**src/rtl/lms_weight_update_pkg.sv**
```systemverilog
// Shared definitions for the LMS weight updater and the FIR that consumes its weights:
// the update FSM state encoding and a wide saturating clamp.
package lms_weight_update_pkg;

   typedef enum logic [1:0] {
      IDLE   = 2'd0,
      UPDATE = 2'd1,
      DONE   = 2'd2
   } lms_state_t;

   // Width of the intermediate accumulator used before clamping; comfortably wider
   // than a full product plus a weight for any DATA_WIDTH up to 31.
   localparam int ACC_WIDTH = 64;

   // Clamp a wide signed value to the range of a signed 'width'-bit word.
   function automatic logic signed [ACC_WIDTH-1:0] saturate(
      input logic signed [ACC_WIDTH-1:0] value,
      input int unsigned                 width
   );
      logic signed [ACC_WIDTH-1:0] max_val;
      logic signed [ACC_WIDTH-1:0] min_val;
      max_val = (64'sd1 <<< (width - 1)) - 64'sd1;
      min_val = -max_val - 64'sd1;
      if (value > max_val) begin
         return max_val;
      end else if (value < min_val) begin
         return min_val;
      end else begin
         return value;
      end
   endfunction

endpackage

```
**src/rtl/lms_tap_mac.sv**
```systemverilog
// One LMS tap step: w_new = sat(w + floor(err * x / 2^(DATA_WIDTH-1+MU_SHIFT))).
// Purely combinational; the caller time-multiplexes it across taps.
module lms_tap_mac
   import lms_weight_update_pkg::*;
#(
   parameter int DATA_WIDTH = 16,
   parameter int MU_SHIFT   = 4
) (
   input  logic signed [DATA_WIDTH-1:0] err_q,
   input  logic signed [DATA_WIDTH-1:0] sample,
   input  logic signed [DATA_WIDTH-1:0] weight,
   output logic signed [DATA_WIDTH-1:0] weight_new
);

   localparam int PW    = 2 * DATA_WIDTH;
   localparam int SHIFT = DATA_WIDTH - 1 + MU_SHIFT;

   logic signed [PW-1:0]        err_ext;
   logic signed [PW-1:0]        sample_ext;
   logic signed [PW-1:0]        product;
   logic signed [PW-1:0]        scaled;
   logic signed [ACC_WIDTH-1:0] sum;

   // Operands are sign-extended to the full product width so the multiply is exact.
   assign err_ext    = {{DATA_WIDTH{err_q[DATA_WIDTH-1]}}, err_q};
   assign sample_ext = {{DATA_WIDTH{sample[DATA_WIDTH-1]}}, sample};
   assign product    = err_ext * sample_ext;

   // Arithmetic shift gives floor rounding toward minus infinity.
   assign scaled = product >>> SHIFT;

   // Sum is formed wide so overflow is visible to the clamp rather than wrapping.
   assign sum = {{(ACC_WIDTH-PW){scaled[PW-1]}}, scaled}
              + {{(ACC_WIDTH-DATA_WIDTH){weight[DATA_WIDTH-1]}}, weight};

   assign weight_new = DATA_WIDTH'(saturate(sum, DATA_WIDTH));

endmodule

```
**src/rtl/lms_weight_update.sv**
```systemverilog
// LMS coefficient updater: keeps a regressor delay line, and on each accepted error
// walks all taps through a single shared MAC into a working copy, then publishes the
// complete new coefficient set in one cycle so the FIR never sees a partial update.
module lms_weight_update
   import lms_weight_update_pkg::*;
#(
   parameter int N          = 10,
   parameter int DATA_WIDTH = 16,
   parameter int MU_SHIFT   = 4
) (
   input  logic                         clk,
   input  logic                         rst_n,
   input  logic                         en,
   input  logic signed [DATA_WIDTH-1:0] x_in,
   input  logic signed [DATA_WIDTH-1:0] err,
   input  logic                         err_valid,
   output logic signed [DATA_WIDTH-1:0] weights [N],
   output logic                         busy,
   output logic                         done
);

   localparam int CW = (N > 1) ? $clog2(N) : 1;

   lms_state_t                   state;
   lms_state_t                   state_next;
   logic [CW-1:0]                tap_cnt;
   logic                         last_tap;
   logic                         load;
   logic                         step;
   logic                         commit;

   logic signed [DATA_WIDTH-1:0] x_line [N];
   logic signed [DATA_WIDTH-1:0] r      [N];
   logic signed [DATA_WIDTH-1:0] wk     [N];
   logic signed [DATA_WIDTH-1:0] err_q;
   logic signed [DATA_WIDTH-1:0] r_sel;
   logic signed [DATA_WIDTH-1:0] wk_sel;
   logic signed [DATA_WIDTH-1:0] wk_new;

   assign last_tap = (tap_cnt == CW'(N - 1));

   // State register.
   always_ff @(posedge clk) begin
      if (!rst_n) begin
         state <= IDLE;
      end else begin
         state <= state_next;
      end
   end

   // Next-state logic: accept in IDLE, walk taps in UPDATE, publish in DONE.
   always_comb begin
      state_next = state;
      case (state)
         IDLE:    if (err_valid) state_next = UPDATE;
         UPDATE:  if (last_tap)  state_next = DONE;
         DONE:    state_next = IDLE;
         default: state_next = IDLE;
      endcase
   end

   // Control decode from the current state.
   always_comb begin
      busy   = 1'b0;
      load   = 1'b0;
      step   = 1'b0;
      commit = 1'b0;
      case (state)
         IDLE:    load   = err_valid;
         UPDATE:  begin busy = 1'b1; step = 1'b1; end
         DONE:    begin busy = 1'b1; commit = 1'b1; end
         default: ;
      endcase
   end

   // Select the operands of the tap currently being processed.
   always_comb begin
      r_sel  = '0;
      wk_sel = '0;
      for (int k = 0; k < N; k++) begin
         if (tap_cnt == CW'(k)) begin
            r_sel  = r[k];
            wk_sel = wk[k];
         end
      end
   end

   lms_tap_mac #(
      .DATA_WIDTH (DATA_WIDTH),
      .MU_SHIFT   (MU_SHIFT)
   ) u_mac (
      .err_q      (err_q),
      .sample     (r_sel),
      .weight     (wk_sel),
      .weight_new (wk_new)
   );

   // Regressor delay line shifts on every sample strobe regardless of update activity.
   always_ff @(posedge clk) begin
      if (!rst_n) begin
         for (int k = 0; k < N; k++) x_line[k] <= '0;
      end else if (en) begin
         x_line[0] <= x_in;
         for (int k = 1; k < N; k++) x_line[k] <= x_line[k-1];
      end
   end

   // Update datapath: snapshot on accept (pre-shift line), then one tap per cycle.
   always_ff @(posedge clk) begin
      if (!rst_n) begin
         for (int k = 0; k < N; k++) begin
            r[k]  <= '0;
            wk[k] <= '0;
         end
         err_q   <= '0;
         tap_cnt <= '0;
      end else if (load) begin
         for (int k = 0; k < N; k++) begin
            r[k]  <= x_line[k];
            wk[k] <= weights[k];
         end
         err_q   <= err;
         tap_cnt <= '0;
      end else if (step) begin
         for (int k = 0; k < N; k++) begin
            if (tap_cnt == CW'(k)) wk[k] <= wk_new;
         end
         tap_cnt <= tap_cnt + 1'b1;
      end
   end

   // Publish the whole working set at once and flag it with a one-cycle done.
   always_ff @(posedge clk) begin
      if (!rst_n) begin
         for (int k = 0; k < N; k++) weights[k] <= '0;
         done <= 1'b0;
      end else begin
         done <= commit;
         if (commit) begin
            for (int k = 0; k < N; k++) weights[k] <= wk[k];
         end
      end
   end

endmodule
```
**config.mk**
```make
export PLATFORM = asap7
export DESIGN_NAME = lms_weight_update
export DESIGN_NICKNAME = d
export VERILOG_FILES = /design/src/rtl/lms_weight_update_pkg.sv /design/src/rtl/lms_tap_mac.sv /design/src/rtl/lms_weight_update.sv
export SDC_FILE = /design/constraint.sdc
export NUM_CORES = 2
export LEC_CHECK = 0
export BUFFER_PORTS_ARGS = -buffer_cell BUFx3_ASAP7_75t_R
export CAP_MARGIN = 20
export CORE_MARGIN = 2.5
export CORE_UTILIZATION = 35
export CORNER = WC
export CTS_CLUSTER_DIAMETER = 40
export DETAILED_ROUTE_END_ITERATION = 6
export GPL_TIMING_DRIVEN = 0
export PLACE_DENSITY = 0.63
export RECOVER_POWER = 50
export SLEW_MARGIN = 20
export SYNTH_ARGS = -nofsm -noshare
export SYNTH_HDL_FRONTEND = slang
export SYNTH_SLANG_ARGS = --single-unit
```
**constraint.sdc**
```tcl
# times in ps, capacitances in fF
create_clock -name clk -period 3100 [get_ports clk]
set_input_delay 155 -clock clk [delete_from_list [all_inputs] [get_ports clk]]
set_output_delay 155 -clock clk [all_outputs]
set_load 5 [all_outputs]
```
### Word level (Yosys, flattened, before mapping)

Memory sizes are Yosys's and may differ from the RTL's.
Index checks and enable logic that the tools add are counted.

* bits in writable memories: 480
* memories kept: 3
* register bits after elaboration: 183
* word-level logic and storage cells: 207
* output and inout port bits: 162

Memory list
* r: depth 10, bits a word 16, rd ports 10, clocked after Yosys merged registers in 0, wr ports 10, line lms_weight_update.sv:33 `logic signed [DATA_WIDTH-1:0] r [N];`
* wk: depth 10, bits a word 16, rd ports 10, clocked after Yosys merged registers in 0, wr ports 10, line lms_weight_update.sv:34 `logic signed [DATA_WIDTH-1:0] wk [N];`
* x_line: depth 10, bits a word 16, rd ports 10, clocked after Yosys merged registers in 0, wr ports 10, line lms_weight_update.sv:32 `logic signed [DATA_WIDTH-1:0] x_line [N];`

* reduce and logical (&&, ||, !) cells: 5
* add/sub/neg operators: 2
* multiplexer cells: 126
* order comparisons: 2
* bitwise gates (word level): 41
* equal/unequal tests: 13
* $mul: 1

Operators by type and width (count)
* 16-bit 2-to-1 mux: 62
* 1-bit 2-to-1 mux: 61
* 1-bit OR: 40
* 16-bit by 16-bit multiplier with 32-bit output: 1
* 13-bit by 16-bit adder with 17-bit output: 1
* 17-bit by 16-bit > comparator with 1-bit output (second input constant): 1
* 17-bit by 16-bit less-than comparator with 1-bit output (second input constant): 1
* 4-bit by 3-bit == test with 1-bit output (second input constant): 4
* 4-bit by 2-bit == test with 1-bit output (second input constant): 2
* 4-bit == test (second input constant): 2
* 4-bit by 1-bit adder with 4-bit output (second input constant): 1
* 4-bit by 1-bit == test with 1-bit output (second input constant): 1
* 4-bit logical NOT: 1
* 2-bit 2-to-1 mux: 2
* 2-bit != test (second input constant): 2
* 2-bit one-hot mux with 2 select lines: 1
* 2-bit OR reduction: 2
* 2-bit by 1-bit == test with 1-bit output (second input constant): 1
* 2-bit == test (second input constant): 1
* 2-bit logical NOT: 1
* 2-bit AND reduction: 1
* 1-bit inverter: 1

### Logic depth before layout (Yosys ltp)

* depth in word-level cells: 17
* mapped depth: 45

### Cells and area by module

Synthesis repeated with hierarchy kept, for this count alone.

* cells, all modules: 4735
* area total of the unflattened synthesis: 581.086 µm²

By module, submodules not included
* lms_weight_update: area each 423.184 µm², cells each 3231, times used 1
* lms_tap_mac: area each 157.901 µm², cells each 1504, times used 1

### Least setup slack after synthesis

OpenSTA, ideal clock, no wires.

* path type: reg2reg
* start: register tap_cnt[1]
* end: memory wk[9][11]
* stages on the path, launching flop included: 45
* setup slack: 893.3 ps
* path buffers: 7
* arrival time: 2195.8 ps
* data required time: 3089.1 ps
* period minus slack after synthesis: 2206.7 ps
* path through: DFFHQNx1 BUFx6f AND3x2 NAND2x1 BUFx2 BUFx2 OA22x2 AND5x1 BUFx2 BUFx2 NOR2x1 FAx1 INVx1 FAx1 INVx1 FAx1 INVx1 FAx1 [... 9 more ...] OR2x2 NAND2x1 AOI21x1 XOR2x2 OR2x2 FAx1 FAx1 AND4x1 OAI22x1 AO32x1 OA211x2 OA211x2 OA221x2 AND2x4 BUFx6f OR2x2 BUFx6f AO222x2

RTL lines
* start: declaration: line lms_weight_update.sv:26 `logic [CW-1:0] tap_cnt;`
* start signal: assignment: line lms_weight_update.sv:128 `tap_cnt <= tap_cnt + 1'b1;`
* end: declaration: line lms_weight_update.sv:34

==> parameters.txt <==
Parameter                              Value

Run status
  Outcome ... complete, no violations

Cells and area
  Area growth from synthesis to layout ... 7.35%
  Most common library cell in the layout ignoring fill and taps ... BUFx2_ASAP7_75t_R
  Proportion of layout cells with a drive suffix above 1 ... about two fifths
  Antenna Diode Count ... 0
  Most used cells in the layout excluding fill and tap cells ... 767 x BUFx2_ASAP7_75t_R, 742 x INVx1_ASAP7_75t_R, 663 x DFFHQNx1_ASAP7_75t_R
  Fin nets ... ~5,200

Worst setup path
  Slowest cell delay on critical path ... approximately 180 ps
  Worst reg2reg path endpoint ... wk[0][2]
  Worst setup path class ... register to register
  Type of element capturing the critical path ... register
  Kind of start point of the critical path ... register
  Reg2Reg Launch Point ... tap_cnt[1]
  Setup slack on the worst flop-to-flop path ... 408 ps
  Critical-path maximum fanout ... 10
  Data required time at the worst endpoint ... between 3000 and 4000 ps
  Cell type of the slowest stage on the worst timing path ... FAx1_ASAP7_75t_R
  Launching instance or port of the critical path ... tap_cnt[1]
  CP arrival ... between 2000 and 3000 ps
  Depth of the worst register-to-register path ... 44
  Most prevalent standard cell on the critical path ... FAx1_ASAP7_75t_R

Min path
  Hold Path Stages ... 2
  Type of the tightest min-delay check ... input port to register
  Hold path start ... err[5]
  End of the worst hold path ... err_q[5]

Timing
  Max transition margin ... approximately a quarter
  Final setup fails ... 0
  Crit share post-route ... between 80% and 90%
  Actual slew at the worst max-slew pin ... 241 ps
  Final clock skew ... approximately 19 ps
  Final Slew Violations ... 0
  Final Critical Period ... around 2700 ps
  Highest attainable clock frequency ... ~0.37 GHz
  RSZ-0062 raised after global routing ... false
  Post-Route Setup TNS ... 0 ps
  Fin. Hold Viols ... 0

Clock network
  Clock-pin slew of the registers on the worst-case setup and hold paths ... between 20 and 25 ps
  Post-CTS Repair Setup Buffers ... 0
  Clock tree from TritonCTS ... built
  Clock sink total ... approximately 660
  Number of buffers created by CTS ... 38
  Clock latency on the worst-skew pair ... 152 ps
  Number of H-tree branching levels ... 2
  # hold bufs at CTS ... 0
  Quantity of gates resized following cts ... 0
  Cell chosen for the clock root ... BUFx8_ASAP7_75t_R
  Worst-case clock buffer depth ... 3

Floorplan
  FP Rows ... between 150 and 200
  Die height ... 46.2 um
  Overall die width ... between 40 and 50 um
  Number of placed I/O pins ... 198
  Area inside the core boundary ... ~1700 um^2
  Starting density of the core ... between 30% and 40%
  Die area ... ~2100 um^2

Logic synthesis
  Per-instance average area after synthesis ... ~0.13 um^2
  Cell area after technology mapping ... 595 um^2
  Share of the yosys chip area belonging to registers ... between 30% and 40%
  Number of cells produced by synthesis ... ~4,700
  Flops & latches, synth ... ~660
  Number of distinct standard cells referenced by the synthesized netlist ... between 50 and 60
  Net count of the mapped netlist ... 4,981
  Yosys synthesis warning count ... 1

Detailed routing
  Iteration-0 DRC Markers ... about 1,300
  Average via count per standard cell ... approximately 8.4
  DRC Markers ... 0
  DR vias ... 44,900
  Routed Antenna Nets ... 0
  Routed length per placed instance ... about 3.5 um
  Routed wire length ... roughly 19 mm
  Number of detailed-route iterations in the first pass ... 4

Power
  Total power divided by cell area ... about 800 nW/um^2
  Tot Pwr ... about 510 uW
  Static power due to leakage ... approximately 8.6 uW
  Maximum vdd drop ... about 570 uV

Placed design
  Routability congestion estimate from global placement ... around 0.65
  Count of buffers from port buffering ... slightly below 200
  Detailed placement HPWL ... between 10 and 15 mm

Run
  Number of violations of the max-capacitance limit ... 0

Global route
  Combined global-route utilization of all metal layers ... under 10%
  Maximum number of pins on one net before global-route repair ... 25
  Final global-route overflow total ... 0
  Global-route wire length before repair ... around 26 mm
  Number of global-route vias before repair ... ~38,000
[worst max path at each step]
stage	endpoint	slack (ps)	cells past startpoint
floorplan	wk[9][11]	893	44
global placement	wk[0][2]	477	44
detailed placement	wk[0][2]	474	44
CTS	wk[0][2]	453	44
global route	wk[1][2]	353	44
finish	wk[0][2]	408	44
[synthesized netlist by cell type, drive strengths merged]
library cell  instances  area share [%]
AND2                168             2.5
AND3                 43            0.63
AND4                 27            0.47
AND5                 19            0.37
AO21                115             1.7
AO211                 3            0.12
AO22                 72             1.6
AO221                46             1.1
AO222                 8            0.24
AO31                  7            0.27
AO32                 11            0.22
AOI21                37            0.72
AOI211                6            0.18
AOI22                 1           0.024
AOI221                6            0.21
BUF                 647             8.2
DFFHQN              663              32
FA                  229             7.9
INV                 745             5.5
MAJ                  45            0.99
NAND2               349             5.1
NAND3                 5            0.13
NOR2                198             2.9
NOR3                  4            0.11
OA21                 93             1.6
OA211               360             7.1
OA22                109             2.7
OA221                 1           0.039
OA31                  5            0.18
OA33                 11            0.27
OAI21                32            0.63
OAI22               254             6.2
OR2                  68             1.0
OR3                 141             2.1
OR4                  35            0.60
OR5                   9            0.18
XNOR2                82             2.2
XOR2                 62             1.7
[state kept, by name, summed over array words and instances, names as in the netlist]
name,count
tap_cnt,4
done,1
r,160
err_q,16
wk,160
state,2
x_line,160
weights,160
[routing by layer]
layer | track usage [%] | up-vias | routed length [um]
M1 | - | 15400 | -
M7 | 0 | - | 0
M2 | 23.3 | 25600 | 6740
M6 | 0 | 0 | 8
M4 | 4.40 | 356 | 2810
M5 | 1.30 | 6 | 351
M3 | 19.4 | 3544 | 8630
[power breakdown]
part | switching (uW) | internal, uW
combinational | 82.5 | 47.7
sequential | 7.02 | 208
clock | 75.1 | 82.6
total | 165 | 339
[final cells by class]
type,instances,area [um^2]
Buffer,647,48.6
Clock buffer,62,15.3
Clock inverter,8,2.42
Fill cell,8105,1050
Inverter,745,32.7
Multi-Input combinational cell,2661,321
Sequential cell,663,193
Tap cell,381,11.1
Timing Repair Buffer,195,15.0
[cell families (layout without fill, tap and decap cells)]
group / Yosys count / after routing / share of synthesized area, %
buf+inv: 1392 / 1657 / 13.7
compound gates: 1177 / 1177 / 25.0
simple gates: 1066 / 1066 / 16.1
flops: 663 / 663 / 32.5
fa+ha+maj: 274 / 274 / 8.84
xor+xnor: 144 / 144 / 3.89
[metrics by stage]
step           hold slack, ps  std cells  utilization (%)  worst slack (ps)  instance area (um^2)
2_1_floorplan            73.3       4716                -               893                   595
3_3_place_gp             75.8       5292             36.9               477                   624
3_5_place_dp             77.0       5292             36.9               474                   624
4_1_cts                  26.7       5362             37.9               453                   641
5_1_grt                  23.1       5362             37.8               353                   639
6_report                 36.0       5362             37.8               408                   639
[worst max-delay path: cells and delay by family, from the launching register on]
family	cells	cell delay, ps
flip-flops	1	118
AO/OA/AOI/OAI	11	513
AND/OR/NAND/NOR	9	508
XOR/XNOR	1	62
adder cells (fa/ha/maj)	10	724
buffers and inverters	13	708
Note: power is estimated with default switching activity, not from simulation.
